==> config.mk <==
export PLATFORM = ihp-sg13g2
export DESIGN_NAME = hdmi_period_decoder_flat
export DESIGN_NICKNAME = d
export VERILOG_FILES = /design/src/rtl/hdmi_period_decoder_if.sv /design/src/rtl/hdmi_period_decoder.sv /design/src/flat_wrapper.sv
export SDC_FILE = /design/constraint.sdc
export NUM_CORES = 1
export LEC_CHECK = 0
export ABC_AREA = 0
export ABC_CLOCK_PERIOD_IN_PS = 2100
export BUFFER_PORTS_ARGS = -buffer_cell sg13g2_buf_2
export CORE_AREA = 17 17 124 148
export CTS_CLUSTER_SIZE = 5
export DETAILED_ROUTE_END_ITERATION = 6
export DIE_AREA = 0 0 141 165
export PLACE_DENSITY = 0.79
export SYNTH_ARGS = -nofsm -noshare
export SYNTH_HDL_FRONTEND = slang
export SYNTH_SLANG_ARGS = --single-unit
export TNS_END_PERCENT = 1
==> constraint.sdc <==
create_clock -name clk_1x_in -period 2.1 [get_ports clk_1x_in]
set_input_delay 0.315 -clock clk_1x_in [delete_from_list [all_inputs] [get_ports clk_1x_in]]
set_output_delay 0.315 -clock clk_1x_in [all_outputs]
set_load 0.01 [all_outputs]
==> src/rtl/hdmi_period_decoder_if.sv <==
// Decoder-side bundle: raw deserialised TMDS words in, decoded period/sideband/error status out.
// master = word source and status consumer, slave = decoder.
interface hdmi_period_decoder_if #(
  parameter int ERR_CNT_W = 16
);
  logic [29:0]          deser_data;
  logic                 clr_err_in;
  logic                 hsync_terc4;
  logic                 vsync_terc4;
  logic [11:0]          island_data;
  logic                 island_valid;
  logic                 video_active;
  logic [2:0]           period_state;
  logic                 terc4_err;
  logic [ERR_CNT_W-1:0] err_count;

  modport master (
    output deser_data,
    output clr_err_in,
    input  hsync_terc4,
    input  vsync_terc4,
    input  island_data,
    input  island_valid,
    input  video_active,
    input  period_state,
    input  terc4_err,
    input  err_count
  );

  modport slave (
    input  deser_data,
    input  clr_err_in,
    output hsync_terc4,
    output vsync_terc4,
    output island_data,
    output island_valid,
    output video_active,
    output period_state,
    output terc4_err,
    output err_count
  );
endinterface

==> src/rtl/hdmi_period_decoder.sv <==
// HDMI period tracker: finds preambles/guard bands, decodes control and TERC4 words, counts TERC4 errors.
// All outputs registered, 1 cycle after deser_data; one word per clk_1x_in, no backpressure.
module hdmi_period_decoder #(
  parameter int PREAMBLE_LEN = 8,
  parameter int GUARD_LEN    = 2,
  parameter int ERR_CNT_W    = 16
) (
  input  logic                 clk_1x_in,
  input  logic                 rst_n_in,
  hdmi_period_decoder_if.slave bus
);

  localparam int PW = $clog2(PREAMBLE_LEN + 1);
  localparam int GW = $clog2(GUARD_LEN + 1);
  localparam logic [PW-1:0] PRE_MAX = PW'(PREAMBLE_LEN);
  localparam logic [GW-1:0] GB_MAX  = GW'(GUARD_LEN);

  localparam logic [9:0] GB_VID_OUTER = 10'b1011001100;
  localparam logic [9:0] GB_MID       = 10'b0100110011;

  typedef enum logic [2:0] {
    ST_CTRL        = 3'd0,
    ST_VID_GB      = 3'd1,
    ST_VIDEO       = 3'd2,
    ST_DI_GB_LEAD  = 3'd3,
    ST_ISLAND      = 3'd4,
    ST_DI_GB_TRAIL = 3'd5
  } state_t;

  // Returns {valid, c1, c0}.
  function automatic logic [2:0] ctrl_dec(input logic [9:0] w);
    logic [2:0] r;
    r = 3'b000;
    case (w)
      10'b1101010100: r = 3'b100;
      10'b0010101011: r = 3'b101;
      10'b0101010100: r = 3'b110;
      10'b1010101011: r = 3'b111;
      default:        r = 3'b000;
    endcase
    return r;
  endfunction

  // Returns {valid, nibble}.
  function automatic logic [4:0] terc4_dec(input logic [9:0] w);
    logic [4:0] r;
    r = 5'h00;
    case (w)
      10'b1010011100: r = 5'h10;
      10'b1001100011: r = 5'h11;
      10'b1011100100: r = 5'h12;
      10'b1011100010: r = 5'h13;
      10'b0101110001: r = 5'h14;
      10'b0100011110: r = 5'h15;
      10'b0110001110: r = 5'h16;
      10'b0100111100: r = 5'h17;
      10'b1011001100: r = 5'h18;
      10'b0100111001: r = 5'h19;
      10'b0110011100: r = 5'h1A;
      10'b1011000110: r = 5'h1B;
      10'b1010001110: r = 5'h1C;
      10'b1001110001: r = 5'h1D;
      10'b0101100011: r = 5'h1E;
      10'b1011000011: r = 5'h1F;
      default:        r = 5'h00;
    endcase
    return r;
  endfunction

  logic [9:0] ch0, ch1, ch2;
  logic [2:0] c0d, c1d, c2d;
  logic [4:0] t0d, t1d, t2d;
  logic       is_pre, vid_gb, isl_gb;

  assign ch0 = bus.deser_data[9:0];
  assign ch1 = bus.deser_data[19:10];
  assign ch2 = bus.deser_data[29:20];

  assign c0d = ctrl_dec(ch0);
  assign c1d = ctrl_dec(ch1);
  assign c2d = ctrl_dec(ch2);
  assign t0d = terc4_dec(ch0);
  assign t1d = terc4_dec(ch1);
  assign t2d = terc4_dec(ch2);

  assign is_pre = (c1d == 3'b101) && c2d[2];
  assign vid_gb = (ch0 == GB_VID_OUTER) && (ch1 == GB_MID) && (ch2 == GB_VID_OUTER);
  assign isl_gb = (ch1 == GB_MID) && (ch2 == GB_MID) && t0d[4];

  state_t          state_q, state_d;
  logic [PW-1:0]   pre_cnt_q, pre_cnt_d;
  logic [1:0]      pre_pat_q, pre_pat_d;
  logic [GW-1:0]   gb_cnt_q, gb_cnt_d;
  logic            isl_ctrl_err;

  always_ff @(posedge clk_1x_in or negedge rst_n_in) begin
    if (!rst_n_in) begin
      state_q   <= ST_CTRL;
      pre_cnt_q <= '0;
      pre_pat_q <= '0;
      gb_cnt_q  <= '0;
    end else begin
      state_q   <= state_d;
      pre_cnt_q <= pre_cnt_d;
      pre_pat_q <= pre_pat_d;
      gb_cnt_q  <= gb_cnt_d;
    end
  end

  // Guard states hand over on the word after the last guard word, so that word
  // is already classified as VIDEO/ISLAND payload.
  always_comb begin
    state_d      = state_q;
    pre_cnt_d    = '0;
    pre_pat_d    = pre_pat_q;
    gb_cnt_d     = '0;
    isl_ctrl_err = 1'b0;
    case (state_q)
      ST_CTRL: begin
        if (is_pre) begin
          pre_pat_d = c2d[1:0];
          if ((pre_cnt_q != '0) && (c2d[1:0] == pre_pat_q))
            pre_cnt_d = (pre_cnt_q == PRE_MAX) ? PRE_MAX : pre_cnt_q + 1'b1;
          else
            pre_cnt_d = PW'(1);
        end else if ((pre_cnt_q == PRE_MAX) && (pre_pat_q == 2'b00) && vid_gb) begin
          state_d  = ST_VID_GB;
          gb_cnt_d = GW'(1);
        end else if ((pre_cnt_q == PRE_MAX) && (pre_pat_q == 2'b01) && isl_gb) begin
          state_d  = ST_DI_GB_LEAD;
          gb_cnt_d = GW'(1);
        end
      end
      ST_VID_GB: begin
        if (gb_cnt_q == GB_MAX) begin
          state_d = ST_VIDEO;
        end else if (vid_gb) begin
          gb_cnt_d = gb_cnt_q + 1'b1;
        end else begin
          state_d = ST_CTRL;
        end
      end
      ST_DI_GB_LEAD: begin
        if (gb_cnt_q == GB_MAX) begin
          state_d = ST_ISLAND;
        end else if (isl_gb) begin
          gb_cnt_d = gb_cnt_q + 1'b1;
        end else begin
          state_d = ST_CTRL;
        end
      end
      ST_VIDEO: begin
        if (c0d[2]) state_d = ST_CTRL;
      end
      ST_ISLAND: begin
        if (c0d[2]) begin
          state_d      = ST_CTRL;
          isl_ctrl_err = 1'b1;
        end else if (isl_gb) begin
          state_d  = ST_DI_GB_TRAIL;
          gb_cnt_d = GW'(1);
        end
      end
      ST_DI_GB_TRAIL: begin
        if (c0d[2] || (gb_cnt_q == GB_MAX)) begin
          state_d = ST_CTRL;
        end else begin
          gb_cnt_d = gb_cnt_q + 1'b1;
        end
      end
      default: state_d = ST_CTRL;
    endcase
  end

  logic                 hs_q, vs_q, hs_d, vs_d;
  logic [11:0]          idat_q, idat_d;
  logic                 ivld_q, ivld_d;
  logic                 vact_q;
  logic                 err_q, err_d;
  logic [ERR_CNT_W-1:0] ecnt_q;

  // Each word is interpreted in the period it enters, matching period_state.
  always_comb begin
    hs_d   = hs_q;
    vs_d   = vs_q;
    idat_d = idat_q;
    ivld_d = 1'b0;
    err_d  = isl_ctrl_err;
    case (state_d)
      ST_CTRL: begin
        if (c0d[2]) {vs_d, hs_d} = c0d[1:0];
      end
      ST_DI_GB_LEAD, ST_DI_GB_TRAIL: begin
        if (t0d[4]) {vs_d, hs_d} = t0d[1:0];
        else        err_d = 1'b1;
      end
      ST_ISLAND: begin
        if (t0d[4]) {vs_d, hs_d} = t0d[1:0];
        if (t0d[4] && t1d[4] && t2d[4]) begin
          ivld_d = 1'b1;
          idat_d = {t2d[3:0], t1d[3:0], t0d[3:0]};
        end else begin
          err_d = 1'b1;
        end
      end
      default: ;
    endcase
  end

  always_ff @(posedge clk_1x_in or negedge rst_n_in) begin
    if (!rst_n_in) begin
      hs_q   <= 1'b0;
      vs_q   <= 1'b0;
      idat_q <= '0;
      ivld_q <= 1'b0;
      vact_q <= 1'b0;
      err_q  <= 1'b0;
      ecnt_q <= '0;
    end else begin
      hs_q   <= hs_d;
      vs_q   <= vs_d;
      idat_q <= idat_d;
      ivld_q <= ivld_d;
      vact_q <= (state_d == ST_VIDEO);
      err_q  <= err_d;
      // Clear wins over a coincident error; the count sticks at all-ones.
      if (bus.clr_err_in)
        ecnt_q <= '0;
      else if (err_d && !(&ecnt_q))
        ecnt_q <= ecnt_q + 1'b1;
    end
  end

  assign bus.hsync_terc4  = hs_q;
  assign bus.vsync_terc4  = vs_q;
  assign bus.island_data  = idat_q;
  assign bus.island_valid = ivld_q;
  assign bus.video_active = vact_q;
  assign bus.period_state = state_q;
  assign bus.terc4_err    = err_q;
  assign bus.err_count    = ecnt_q;

endmodule

==> src/flat_wrapper.sv <==
// flat-port wrapper written by rule: the top's interface ports become plain ports
module hdmi_period_decoder_flat 
#(
  parameter int PREAMBLE_LEN = 8,
  parameter int GUARD_LEN    = 2,
  parameter int ERR_CNT_W    = 16
)
  (clk_1x_in, rst_n_in, bus_deser_data, bus_clr_err_in, bus_hsync_terc4, bus_vsync_terc4, bus_island_data, bus_island_valid, bus_video_active, bus_period_state, bus_terc4_err, bus_err_count);
  hdmi_period_decoder_if #(.ERR_CNT_W(ERR_CNT_W)) bus_i ();
  input  logic clk_1x_in;
  input  logic rst_n_in;
  input wire logic [$bits(bus_i.deser_data)-1:0] bus_deser_data;
  input wire logic [$bits(bus_i.clr_err_in)-1:0] bus_clr_err_in;
  output wire logic [$bits(bus_i.hsync_terc4)-1:0] bus_hsync_terc4;
  output wire logic [$bits(bus_i.vsync_terc4)-1:0] bus_vsync_terc4;
  output wire logic [$bits(bus_i.island_data)-1:0] bus_island_data;
  output wire logic [$bits(bus_i.island_valid)-1:0] bus_island_valid;
  output wire logic [$bits(bus_i.video_active)-1:0] bus_video_active;
  output wire logic [$bits(bus_i.period_state)-1:0] bus_period_state;
  output wire logic [$bits(bus_i.terc4_err)-1:0] bus_terc4_err;
  output wire logic [$bits(bus_i.err_count)-1:0] bus_err_count;
  assign bus_i.deser_data = bus_deser_data;
  assign bus_i.clr_err_in = bus_clr_err_in;
  assign bus_hsync_terc4 = bus_i.hsync_terc4;
  assign bus_vsync_terc4 = bus_i.vsync_terc4;
  assign bus_island_data = bus_i.island_data;
  assign bus_island_valid = bus_i.island_valid;
  assign bus_video_active = bus_i.video_active;
  assign bus_period_state = bus_i.period_state;
  assign bus_terc4_err = bus_i.terc4_err;
  assign bus_err_count = bus_i.err_count;
  hdmi_period_decoder #(.PREAMBLE_LEN(PREAMBLE_LEN), .GUARD_LEN(GUARD_LEN), .ERR_CNT_W(ERR_CNT_W)) u_core (.clk_1x_in(clk_1x_in), .rst_n_in(rst_n_in), .bus(bus_i));
endmodule
==> ihp-sg13g2_excerpts/config.mk <==
# Some lines of ihp-sg13g2/config.mk
# A value set with ?= is a default, which the design's own settings replace.
export DONT_USE_CELLS += \
sg13g2_lgcp_1 \
sg13g2_sighold \
sg13g2_slgcp_1 \
sg13g2_dfrbp_2
export IO_PLACER_V ?= Metal2
export IO_PLACER_H ?= Metal3
export MIN_ROUTING_LAYER    ?= Metal2
export MAX_ROUTING_LAYER    ?= Metal5
==> ihp-sg13g2_excerpts/tech.lef <==
# Some lines of ihp-sg13g2/lef/sg13g2_tech.lef
LAYER Metal1
  TYPE ROUTING ;
  DIRECTION HORIZONTAL ;
  PITCH 0.42 ;
  WIDTH 0.16 ;
END Metal1
LAYER Metal2
  TYPE ROUTING ;
  DIRECTION VERTICAL ;
  PITCH 0.48 ;
  WIDTH 0.20 ;
END Metal2
LAYER Metal3
  TYPE ROUTING ;
  DIRECTION HORIZONTAL ;
  PITCH 0.42 ;
  WIDTH 0.20 ;
END Metal3
LAYER Metal4
  TYPE ROUTING ;
  DIRECTION VERTICAL ;
  PITCH 0.48 ;
  WIDTH 0.20 ;
END Metal4
LAYER Metal5
  TYPE ROUTING ;
  DIRECTION HORIZONTAL ;
  PITCH 0.42 ;
  WIDTH 0.20 ;
END Metal5
# Some lines of ihp-sg13g2/lef/sg13g2_stdcell.lef
SITE CoreSite
  CLASS CORE ;
  SIZE 0.48 BY 3.78 ;
END CoreSite
==> ihp-sg13g2_excerpts/setRC.tcl <==
# Some lines of ihp-sg13g2/setRC.tcl
# Resistance in kohm and capacitance in pF, per um of wire. Final timing uses extracted values instead.
set_layer_rc -layer Metal2 -resistance 2.53519E-03 -capacitance 1.69121E-04
set_layer_rc -layer Metal3 -resistance 1.54329E-03 -capacitance 1.82832E-04
set_layer_rc -layer Metal4 -resistance 6.31424E-04 -capacitance 1.66454E-04
set_layer_rc -layer Metal5 -resistance 6.84051E-04 -capacitance 8.57431E-05
set_wire_rc -signal -resistance 2.07259E-03 -capacitance 1.73072E-04
set_wire_rc -clock -resistance 2.48603E-03 -capacitance 1.44812E-04
==> ihp-sg13g2_excerpts/cells.lib <==
/* An excerpt, not the whole library; the values are those that the flow read. It holds, for a
   selection of cell families, the type with the most instances after synthesis of run 1. Some cells
   of the worst setup path after synthesis of run 1 are included. Delay tables are given for some
   arcs of that path. Where several tables fit an arc's edges, the slowest sets its delay; tables
   that set no delay on this path are left out. The other tables are samples, cut to their first
   index points. Everything else is left out. */
/* ihp-sg13g2/lib/sg13g2_stdcell_typ_1p20V_25C.lib */
library (sg13g2_stdcell_typ_1p20V_25C) {
  delay_model : table_lookup;
  capacitive_load_unit (1,pf);
  leakage_power_unit : "1pW";
  time_unit : "1ns";
  voltage_unit : "1V";
  nom_temperature : 25;
  nom_voltage : 1.2;
  operating_conditions (sg13g2_stdcell_typ_1p20V_25C) {
    process : 1;
    temperature : 25;
    voltage : 1.2;
  }
  lu_table_template (TIMING_DELAY_7x7ds1) {
    variable_1 : input_net_transition;
    variable_2 : total_output_net_capacitance;
  }
  power_lut_template (passive_POWER_7x1ds1) {
    variable_1 : input_transition_time;
  }
  cell (sg13g2_buf_8) {
    area : 23.5872;
    pin (X) {
      direction : "output";
      function : "A";
      max_capacitance : 2.4;
      timing () {
        related_pin : "A";
        timing_sense : positive_unate;
        timing_type : combinational;
        cell_fall (TIMING_DELAY_7x7ds1) {
          index_1 ("0.0186, 0.0966, 0.174, 0.3294, 0.6408, 1.263, 2.5074");
          index_2 ("0.001, 0.1872, 0.312, 0.5184, 0.864, 1.44, 2.4");
          values ( \
            "0.0630408, 0.128584, 0.164302, 0.222447, 0.319423, 0.480942, 0.749679", \
            "0.100198, 0.166951, 0.202729, 0.260967, 0.357986, 0.519298, 0.787991", \
            "0.124937, 0.193854, 0.229647, 0.287936, 0.384826, 0.546217, 0.814808", \
            "0.160674, 0.234479, 0.270332, 0.328381, 0.425315, 0.58644, 0.855168", \
            "0.209615, 0.292884, 0.329405, 0.386781, 0.483137, 0.643491, 0.912004", \
            "0.270826, 0.368124, 0.405768, 0.465241, 0.5607, 0.720198, 0.98756", \
            "0.347584, 0.465706, 0.509064, 0.569767, 0.666411, 0.82741, 1.09411" \
          );
        }
      }
    }
    pin (A) {
      direction : "input";
      capacitance : 0.00856578;
    }
  }
  cell (sg13g2_dfrbpq_1) {
    area : 48.9888;
    cell_leakage_power : 510.516;
    pin (Q) {
      direction : "output";
      function : "IQ";
      max_capacitance : 0.3;
    }
    pin (CLK) {
      direction : "input";
      capacitance : 0.00276968;
      internal_power () {
        rise_power (passive_POWER_7x1ds1) {
          index_1 ("0.0186, 0.0966, 0.174");
          values ( \
            "0.0110468, 0.0106605, 0.0106869" \
          );
        }
      }
    }
    pin (D) {
      direction : "input";
      capacitance : 0.00141962;
    }
    pin (RESET_B) {
      direction : "input";
      capacitance : 0.00508666;
    }
    ff (IQ,IQN) {
      clear : "RESET_B'";
      clocked_on : "CLK";
      next_state : "D";
    }
  }
  cell (sg13g2_mux2_1) {
    area : 18.144;
    pin (X) {
      direction : "output";
      function : "(!S*A0)+(S*A1)";
      max_capacitance : 0.3;
      timing () {
        related_pin : "S";
        timing_sense : negative_unate;
        timing_type : combinational;
        when : "(A0 * !A1)";
        cell_fall (TIMING_DELAY_7x7ds1) {
          index_1 ("0.0186, 0.0966, 0.174, 0.3294, 0.6408, 1.263, 2.5074");
          index_2 ("0.001, 0.0234, 0.039, 0.0648, 0.108, 0.18, 0.3");
          values ( \
            "0.138607, 0.204684, 0.240811, 0.299048, 0.395457, 0.555442, 0.821987", \
            "0.171992, 0.237997, 0.274246, 0.332492, 0.428918, 0.58914, 0.855724", \
            "0.193266, 0.259153, 0.295551, 0.353757, 0.450214, 0.610351, 0.876965", \
            "0.223782, 0.289763, 0.326061, 0.384371, 0.480781, 0.640974, 0.90745", \
            "0.268417, 0.334422, 0.370815, 0.429111, 0.525507, 0.685743, 0.952196", \
            "0.330238, 0.396961, 0.433315, 0.491585, 0.588106, 0.748273, 1.01484", \
            "0.412935, 0.481315, 0.517845, 0.576458, 0.672935, 0.833431, 1.0999" \
          );
        }
      }
    }
    pin (A0) {
      direction : "input";
      capacitance : 0.00278055;
    }
    pin (A1) {
      direction : "input";
      capacitance : 0.00288461;
    }
    pin (S) {
      direction : "input";
      capacitance : 0.00505031;
    }
  }
  cell (sg13g2_nand2b_1) {
    area : 9.072;
    cell_leakage_power : 128.618;
    pin (Y) {
      direction : "output";
      function : "!(!A_N*B)";
      max_capacitance : 0.3;
    }
    pin (A_N) {
      direction : "input";
      capacitance : 0.00224218;
    }
    pin (B) {
      direction : "input";
      capacitance : 0.00302537;
    }
  }
  cell (sg13g2_nor2_1) {
    area : 7.2576;
    cell_leakage_power : 82.9235;
    pin (Y) {
      direction : "output";
      function : "!(A+B)";
      max_capacitance : 0.3;
    }
    pin (A) {
      direction : "input";
      capacitance : 0.00304068;
    }
    pin (B) {
      direction : "input";
      capacitance : 0.00291906;
    }
  }
  cell (sg13g2_o21ai_1) {
    area : 9.072;
    cell_leakage_power : 126.64;
    pin (Y) {
      direction : "output";
      function : "!((A1+A2)*B1)";
      max_capacitance : 0.3;
    }
    pin (A1) {
      direction : "input";
      capacitance : 0.00337155;
    }
    pin (A2) {
      direction : "input";
      capacitance : 0.0033406;
    }
    pin (B1) {
      direction : "input";
      capacitance : 0.00320963;
    }
  }
}
# == The excerpt's cells in the synthesized netlist of run 1 ==
# synth_cells_by_type
cell,count,total_area_um2
nor2_1,72,522.5
o21ai_1,61,553.4
dfrbpq_1,44,2155.5
nand2b_1,29,263.1
mux2_1,23,417.3
buf_8,9,212.3
other types (33),313,3229.3
total,551,7353.4

# == Worst setup path after synthesis of run 1, arc by arc ==
# OpenSTA, ideal clock, no wires.
# synth_launch
path_type,input -> register
input_arrival_ns,0.3150
# synth_path_arcs
cell,pins,edges,in_slew_ns,load_pF,cell_delay_ns
buf_4,A->X,fall->fall,0.0000,0.0252,0.0703
nand3b_1,A_N->Y,fall->fall,0.0335,0.0026,0.0919
buf_2,A->X,fall->fall,0.0514,0.0152,0.0955
nor4_1,B->Y,fall->rise,0.0372,0.0062,0.1789
a22oi_1,A2->Y,rise->fall,0.1697,0.0057,0.1217
nand2_1,A->Y,fall->rise,0.0758,0.0113,0.0748
nor3_1,B->Y,rise->fall,0.0707,0.0084,0.0666
buf_8,A->X,fall->fall,0.0504,0.0360,0.0906
nor4_1,A->Y,fall->rise,0.0299,0.0078,0.2001
buf_2,A->X,rise->rise,0.1924,0.0473,0.1957
mux2_1,S->X,rise->fall,0.1068,0.0014,0.1761
# synth_path_end
t_arrival_ns,1.6773
required_time_ns,1.9774
slack_ns,0.3001

==> flow_summary.json, run 1 <==
{
  "synth_cell_types": 39,
  "setup_tns_ns": 0,
  "grt_pass1_vias": 4119,
  "fmax_mhz": 533.9,
  "slowest_delay_ns": 0.25,
  "drv_slew": 0,
  "setup-violations-final": 0,
  "coreArea_um2": 13700,
  "rr_startpoint": "u_core.bus.err_count[0]",
  "max_slew_margin_pct": 84.12,
  "place_area_um2": 7767,
  "drt-total-wl_um": 15140,
  "crit_required_ns": 2.21,
  "cts_setup_buffers": 0,
  "ys_seq_elements": 44,
  "antenna_cells": 0,
  "syn_area_um2": 7354,
  "holdCritPathClass": "in2async",
  "dp_hpwl_um": 12350,
  "yosysSeqAreaShare_pct": 29.31,
  "worst_ep_arrival_time_ns": 1.99,
  "antenna_found_initial": 0,
  "post-route-min-period_ns": 1.873,
  "cts_root_buffer": "buf_4",
  "rsz0062_at_grt": "no",
  "clockBufferDepth": 2,
  "nets": 666,
  "clock_latency_ns": 0.23,
  "crit_slowest_cell": "nor3_1",
  "yosysWarnings": 1,
  "multi_input_area_um2": 4574,
  "ant_nets": 0,
  "overflow": 0,
  "numCtsBuffers": 9,
  "syn_nets": 584,
  "ir_drop_mv": 1.887,
  "cp_max_fo": 8,
  "p_leak_nw": 395.1,
  "gp_congestion": 0.5288,
  "synth.avg_cell_area_um2": 13.35,
  "drv_cap": 0,
  "start_util_pct": 53.70,
  "die-height_um": 165,
  "synth-main-ff-cell": "dfrbpq_1",
  "worst_setup_path_end_kind": "register",
  "crit_chain": "buf_2, nand2b_1, nor3_1, a22oi_1, nand2_1, nor3_1, buf_1, buf_1, o21ai_1, o21ai_1, mux2_1",
  "vias": 4264,
  "cp-start-kind": "input pin",
  "reg2reg_to": "u_core.bus.err_count[11]",
  "fin_area_um2": 7920,
  "vias_per_cell": 6.715,
  "clock_sinks": 44,
  "regArea_um2": 2156,
  "grt_start_max_net_pins": 9,
  "io_pins": 69,
  "firstDrtPassIters": 4,
  "fin_crit_sh_pct": 89.19,
  "grt.total_usage_pct": 9.167,
  "cts_tree": "done",
  "syn2layout_area_growth_pct": 7.698,
  "whs_ns": 0.3073,
  "htreeDepth": 3,
  "postCtsHoldBufs": 0,
  "crit_type": "in2reg",
  "die-area_um2": 23270,
  "wire_per_inst_um": 23.84,
  "power.density_nw_per_um2": 208.5,
  "clock_skew_ns": 0.009698,
  "drive_gt1_share_pct": 15.59,
  "tapCellCount": 0,
  "drcViolationCount": 0,
  "drv_fanout": 0,
  "die_x_um": 141,
  "grt_pass1_wl_um": 25140,
  "rrSetupSlack_ns": 0.26,
  "total_power_mw": 1.651,
  "r2r_cells": 9,
  "numPortBuffers": 68,
  "syn-instance-count": 551,
  "worst_slew_pin_slew_ns": 0.3981,
  "fillers": 782,
  "clk_pin_slew_worst_paths_ns": 0.05,
  "cts_resized": 0,
  "status": "finished clean",
  "fp-row-count": 34,
  "drt_iter0_drc": 274,
  "hold_viol": 0
}
## logic make-up (layout without fill, tap and decap cells)
kind of cell | Yosys count | count (layout) | synth area share, %
buffers and inverters | 55 | 139 | 8.488
AO/OA/AOI/OAI | 99 | 99 | 13.05
flip-flops | 44 | 44 | 29.31
multiplexers | 23 | 23 | 5.675
XOR/XNOR | 13 | 13 | 2.566
AND/OR/NAND/NOR | 317 | 317 | 40.91
## layout make-up
type	count	area share, %
clock buffer	9	1.649
clock inverter	4	0.2749
inverter	17	1.168
multi-input combinational	452	57.75
sequential	44	27.22
timing repair buffer	109	11.94
## how the worst max path moves through the flow
| stage | start | endpoint | slack, ns | cells after the start |
|---|---|---|---|---|
| finish | bus_deser_data[3] | u_core.bus.err_count[1] | 0.23 | 11 |
| global route | bus_deser_data[3] | u_core.bus.err_count[1] | 0.07 | 11 |
| CTS | bus_deser_data[3] | u_core.bus.err_count[1] | 0.27 | 11 |
| detailed placement | bus_deser_data[9] | u_core.bus.island_data[9] | 0.03 | 11 |
| global placement | bus_deser_data[9] | u_core.bus.island_data[10] | 0.05 | 11 |
| floorplan | bus_deser_data[2] | u_core.bus.island_data[1] | 0.30 | 11 |
## power by group
| group | total, mW | switching, mW | internal, mW |
|---|---|---|---|
| clock network | 0.362 | 0.198 | 0.164 |
| logic | 0.159 | 0.0947 | 0.0638 |
| registers | 1.13 | 0.00107 | 1.13 |
| total | 1.65 | 0.294 | 1.36 |
## per-stage QoR
step / util [%] / std cells / setup WS (ns)
final: 57.83 / 635 / 0.2271
after global routing: 57.83 / 635 / 0.06677
after CTS: 57.83 / 635 / 0.2670
after detailed placement: 56.72 / 622 / 0.03481
after global placement: 56.72 / 622 / 0.05093
after floorplan: - / 551 / 0.3001
## sequential cells by signal, indices dropped and copies added, names as in the netlist
register and count:
u_core.bus.terc4_err 1, u_core.bus.island_data 12, u_core.pre_pat_q 2, u_core.bus.island_valid 1
u_core.bus.vsync_terc4 1, u_core.bus.period_state 3, u_core.gb_cnt_q 2, u_core.bus.video_active 1
u_core.bus.err_count 16, u_core.bus.hsync_terc4 1, u_core.pre_cnt_q 4
## cell usage after synthesis, drive strengths merged (2+ instances only)
library cell / instances / area, um^2
xor2: 7 / 101.6
nand3: 29 / 263.1
nor2: 72 / 522.5
nor2b: 45 / 415.5
inv: 17 / 92.53
and4: 7 / 103.4
or4: 6 / 90.72
or3: 7 / 92.53
dfrbpq: 44 / 2156
nand3b: 18 / 228.6
nand4: 16 / 174.2
nand2b: 31 / 292.1
o21ai: 61 / 553.4
xnor2: 6 / 87.09
buf: 37 / 517.1
nand2: 28 / 203.2
or2: 6 / 56.25
nor3: 25 / 248.6
nor4: 18 / 228.6
a221oi: 4 / 58.06
a22oi: 10 / 108.5
and3: 2 / 25.40
and2: 7 / 63.50
a21o: 6 / 76.20
mux2: 23 / 417.3
a21oi: 18 / 163.3
## cell usage in the layout (no fill, tap or decap), drive strengths merged, types with 23 or more instances in the layout
cell    count
buf       118
dfrbpq     44
mux2       23
nand2      28
nand2b     31
nand3      29
nor2       72
nor2b      45
nor3       25
o21ai      61
## worst max-delay path: cells and delay by family
kind	cells	cell delay, ns
AOI/OAI and AO/OA	3	0.38
muxes	1	0.18
buffers and inverters	3	0.51
and+or+nand+nor	4	0.59
## metal layers
| layer | wire length, um | global-route usage, % | vias to the layer above |
|---|---|---|---|
| Metal1 | - | - | 2135 |
| Metal2 | 8058 | 25.28 | 1917 |
| Metal3 | 6066 | 12.52 | 212 |
| Metal4 | 1015 | 0.5466 | 0 |
| Metal5 | 0 | 0 | - |
(Power assumes the default switching activity.)
==> run 2: changes to the inputs <==
RECOVER_POWER = 50   (was default)
==> flow_summary.json, run 2 (synthesis results as in run 1) <==
{
  "grt_pass1_vias": 4119,
  "fillers": 790,
  "vias_per_cell": 6.743,
  "multi_input_area_um2": 4574,
  "clockBufferDepth": 2,
  "drv_slew": 0,
  "rsz0062_at_grt": "no",
  "drt_iter0_drc": 296,
  "place_area_um2": 7767,
  "worst_ep_arrival_time_ns": 1.98,
  "crit_type": "in2reg",
  "drv_fanout": 0,
  "crit_required_ns": 2.21,
  "dp_hpwl_um": 12350,
  "cts_resized": 0,
  "numPortBuffers": 68,
  "io_pins": 69,
  "largest_reg_flops": 16,
  "fin_area_um2": 7884,
  "fmax_mhz": 534.5,
  "stdcell_count": 635,
  "antenna_cells": 0,
  "drv_cap": 0,
  "drt-total-wl_um": 15160,
  "numCtsBuffers": 9,
  "fp-row-count": 34,
  "overflow": 0,
  "vias": 4282,
  "coreArea_um2": 13700,
  "nets": 666,
  "cts_root_buffer": "buf_4",
  "firstDrtPassIters": 4,
  "drive_gt1_share_pct": 12.44,
  "tapCellCount": 0,
  "wire_per_inst_um": 23.88,
  "fin_crit_sh_pct": 89.09,
  "r2r_cells": 9,
  "holdCritPathClass": "in2reg",
  "ir_drop_mv": 1.895,
  "drcViolationCount": 0,
  "most-common-layout-cells": "nor2_1, o21ai_1, buf_1",
  "place_inst": 622,
  "start_util_pct": 53.70,
  "antenna_found_initial": 0,
  "clock_sinks": 44,
  "hold_viol": 0,
  "max_slew_margin_pct": 84.12,
  "hold_depth": 3,
  "die-height_um": 165,
  "gp_congestion": 0.5288,
  "p_leak_nw": 394.6,
  "regArea_um2": 2156,
  "clock_latency_ns": 0.23,
  "setup_tns_ns": 0,
  "cp_max_fo": 8,
  "setup-violations-final": 0,
  "power.density_nw_per_um2": 209.2,
  "whs_endpoint": "u_core.bus.err_count[15]",
  "die_x_um": 141,
  "grt_start_max_net_pins": 9,
  "ant_nets": 0,
  "reg2reg_to": "u_core.bus.err_count[11]",
  "status": "finished clean",
  "cp-start-kind": "input pin",
  "grt_pass1_wl_um": 25140,
  "clk_pin_slew_worst_paths_ns": 0.05,
  "htreeDepth": 3,
  "rr_startpoint": "u_core.bus.err_count[0]",
  "cts_tree": "done",
  "clock_skew_ns": 0.008303,
  "post-route-min-period_ns": 1.871,
  "worst_slew_pin_slew_ns": 0.3982,
  "die-area_um2": 23270,
  "worst_setup_path_end_kind": "register",
  "grt.total_usage_pct": 9.167,
  "postCtsHoldBufs": 0,
  "rrSetupSlack_ns": 0.26,
  "syn2layout_area_growth_pct": 7.205,
  "layout_commonest_cell": "nor2_1",
  "min_from": "bus_clr_err_in",
  "whs_ns": 0.3068,
  "cts_setup_buffers": 0
}
run 2: worst max-delay path by stage:
stage	from	endpoint
2_1_floorplan	bus_deser_data[2]	u_core.bus.island_data[1]
3_3_place_gp	bus_deser_data[9]	u_core.bus.island_data[10]
3_5_place_dp	bus_deser_data[9]	u_core.bus.island_data[9]
4_1_cts	bus_deser_data[3]	u_core.bus.err_count[1]
5_1_grt	bus_deser_data[3]	u_core.bus.err_count[1]
6_report	bus_deser_data[3]	u_core.bus.err_count[1]
run 2: area by class of cell:
type,count,share of cell area (%)
multi-input combinational,452,58.02
clock buffer,9,1.657
timing repair buffer,109,11.53
clock inverter,4,0.2762
inverter,17,1.174
sequential,44,27.34
run 2: worst max-delay path: stages:
cell and delay (ns):
buf_2 0.09, nand2b_1 0.12, nor3_1 0.08, a22oi_1 0.14, nand2_1 0.14, nor3_1 0.25
buf_1 0.22, buf_1 0.20, o21ai_1 0.12, o21ai_1 0.12, mux2_1 0.18
run 2: metrics by stage:
stage          setup WS, ns  total power [mW]  utilization (%)
2_1_floorplan        0.3001             1.259                -
3_3_place_gp        0.05093             1.297            56.72
3_5_place_dp        0.03481             1.302            56.72
4_1_cts              0.2670             1.657            57.83
5_1_grt             0.06677             1.705            57.56
6_report             0.2291             1.649            57.56
run 2: per-layer routing:
layer / vias up / part of all wire (%) / GRT usage, % / wire (um)
Metal5: - / 0 / 0 / 0
Metal1: 2135 / - / - / -
Metal4: 0 / 7.1 / 0.5466 / 1074
Metal3: 217 / 40 / 12.52 / 6066
Metal2: 1930 / 53 / 25.28 / 8022
run 2: power by group:
group | switching, mW | total [mW] | internal, mW
clock | 0.197 | 0.361 | 0.164
sequential | 0.00101 | 1.13 | 1.13
combinational | 0.0951 | 0.158 | 0.0627
total | 0.293 | 1.65 | 1.36
==> run 3: changes to the inputs <==
==> constraint.sdc (replaced) <==
create_clock -name clk_1x_in -period 2.1 [get_ports clk_1x_in]
set_input_delay 0.21 -clock clk_1x_in [delete_from_list [all_inputs] [get_ports clk_1x_in]]
set_output_delay 0.21 -clock clk_1x_in [all_outputs]
set_load 0.01 [all_outputs]
==> flow_summary.json, run 3 (synthesis results as in run 1) <==
{
  "fin_crit_sh_pct": 85.04,
  "numPortBuffers": 68,
  "fp-row-count": 34,
  "firstDrtPassIters": 5,
  "worst_slew_pin_slew_ns": 0.3978,
  "vias_per_cell": 6.687,
  "route.metal3.wl_um": 6048,
  "worst_ep_arrival_time_ns": 1.91,
  "drv_fanout": 0,
  "p_leak_nw": 391.6,
  "largest_reg_flops": 16,
  "cts_setup_buffers": 0,
  "cts_tree": "done",
  "drcViolationCount": 0,
  "worst_setup_path_end_kind": "register",
  "rsz0062_at_grt": "no",
  "drv_slew": 0,
  "coreArea_um2": 13700,
  "die-height_um": 165,
  "crit_required_ns": 2.22,
  "fmax_mhz": 560.0,
  "crit_chain": "buf_2, nand3b_1, nor4_1, a22oi_1, nand2_1, nor3_1, buf_1, buf_1, o21ai_1, o21ai_1, mux2_1",
  "setup_ws_ns": 0.3142,
  "ant_nets": 0,
  "total_power_mw": 1.645,
  "clk_pin_slew_worst_paths_ns": 0.05,
  "metal4_length_um": 1017,
  "crit_slowest_cell": "nor3_1",
  "status": "finished clean",
  "holdCritPathClass": "in2async",
  "setup_tns_ns": 0,
  "place_inst": 619,
  "dp_hpwl_um": 12280,
  "max_slew_margin_pct": 84.13,
  "fin_area_um2": 7876,
  "cts_root_buffer": "buf_4",
  "most-common-layout-cells": "nor2_1, o21ai_1, buf_1",
  "tapCellCount": 0,
  "stdcell_count": 632,
  "postCtsHoldBufs": 0,
  "clock_skew_ns": 0.007745,
  "drt_iter0_drc": 330,
  "antenna_found_initial": 0,
  "whs_ns": 0.1612,
  "setup-violations-final": 0,
  "start_util_pct": 53.70,
  "clock_sinks": 44,
  "grt_pass1_vias": 4034,
  "ir_drop_mv": 3.601,
  "htreeDepth": 3,
  "vias": 4226,
  "clock_latency_ns": 0.23,
  "power.density_nw_per_um2": 208.9,
  "wl_metal2_um": 8063,
  "hold_viol": 0,
  "dp_slack_ns": 0.1050,
  "die-area_um2": 23270,
  "crit_type": "in2reg",
  "gp_congestion": 0.5370,
  "wire_per_inst_um": 23.96,
  "cp-start-kind": "input pin",
  "nets": 663,
  "clockBufferDepth": 2,
  "final_core_util_pct": 57.51,
  "io_pins": 69,
  "antenna_cells": 0,
  "die_x_um": 141,
  "post-route-min-period_ns": 1.786,
  "place_area_um2": 7758,
  "overflow": 0,
  "grt_pass1_wl_um": 24650,
  "cp_max_fo": 8,
  "syn2layout_area_growth_pct": 7.106,
  "cts_resized": 0,
  "drive_gt1_share_pct": 12.50,
  "numCtsBuffers": 9,
  "slowest_delay_ns": 0.26,
  "drv_cap": 0,
  "fillers": 814,
  "grt.total_usage_pct": 9.040,
  "drt-total-wl_um": 15140,
  "layout_commonest_cell": "nor2_1",
  "grt_start_max_net_pins": 9
}
## run 3: changes by cell type in the layout (fill, tap and decap cells not counted), sizes merged
| cell | previous run | this run |
|---|---|---|
| buf | 118 | 115 |
## run 3: critical path: cells and delay by family
| kind | cells | cell delay, ns |
|---|---|---|
| simple gates | 4 | 0.62 |
| buf+inv | 3 | 0.54 |
| compound gates | 3 | 0.36 |
| mux | 1 | 0.18 |
## run 3: per-layer routing
metal	part of all wire (%)	track usage (%)	up-vias
Metal2	53	25.04	1900
Metal1	-	-	2129
Metal5	0.092	0	-
Metal4	6.7	0.4656	2
Metal3	40	12.32	195
## run 3: power by group
| group | internal, mW | total (mW) | switching, mW |
|---|---|---|---|
| logic | 0.0627 | 0.159 | 0.0961 |
| registers | 1.13 | 1.13 | 0.00110 |
| clock network | 0.163 | 0.355 | 0.192 |
## run 3: cell type report
class                      instances  area, um^2  share of cell area (%)
inverter                          17       92.53                   1.175
timing repair buffer             106       901.8                   11.45
clock buffer                       9       130.6                   1.659
multi-input combinational        452        4574                   58.07
clock inverter                     4       21.77                  0.2764
sequential                        44        2156                   27.37
## run 3: path summary, 6_finish.rpt
| check | from | endpoint | slack (ns) | cells past startpoint |
|---|---|---|---|---|
| setup / recovery | bus_deser_data[2] | u_core.bus.err_count[1] | 0.31 | 11 |
| hold / removal | rst_n_in | u_core.bus.err_count[7] | 0.16 | 1 |
| setup reg to reg | u_core.bus.err_count[5] | u_core.bus.err_count[6] | 0.32 | 9 |
| hold reg to reg | u_core.bus.island_data[10] | u_core.bus.island_data[10] | 0.31 | 2 |
| max in group asynchronous | rst_n_in | u_core.pre_pat_q[1] | 1.40 | 3 |
| min in group clk_1x_in | bus_clr_err_in | u_core.bus.err_count[15] | 0.20 | 3 |
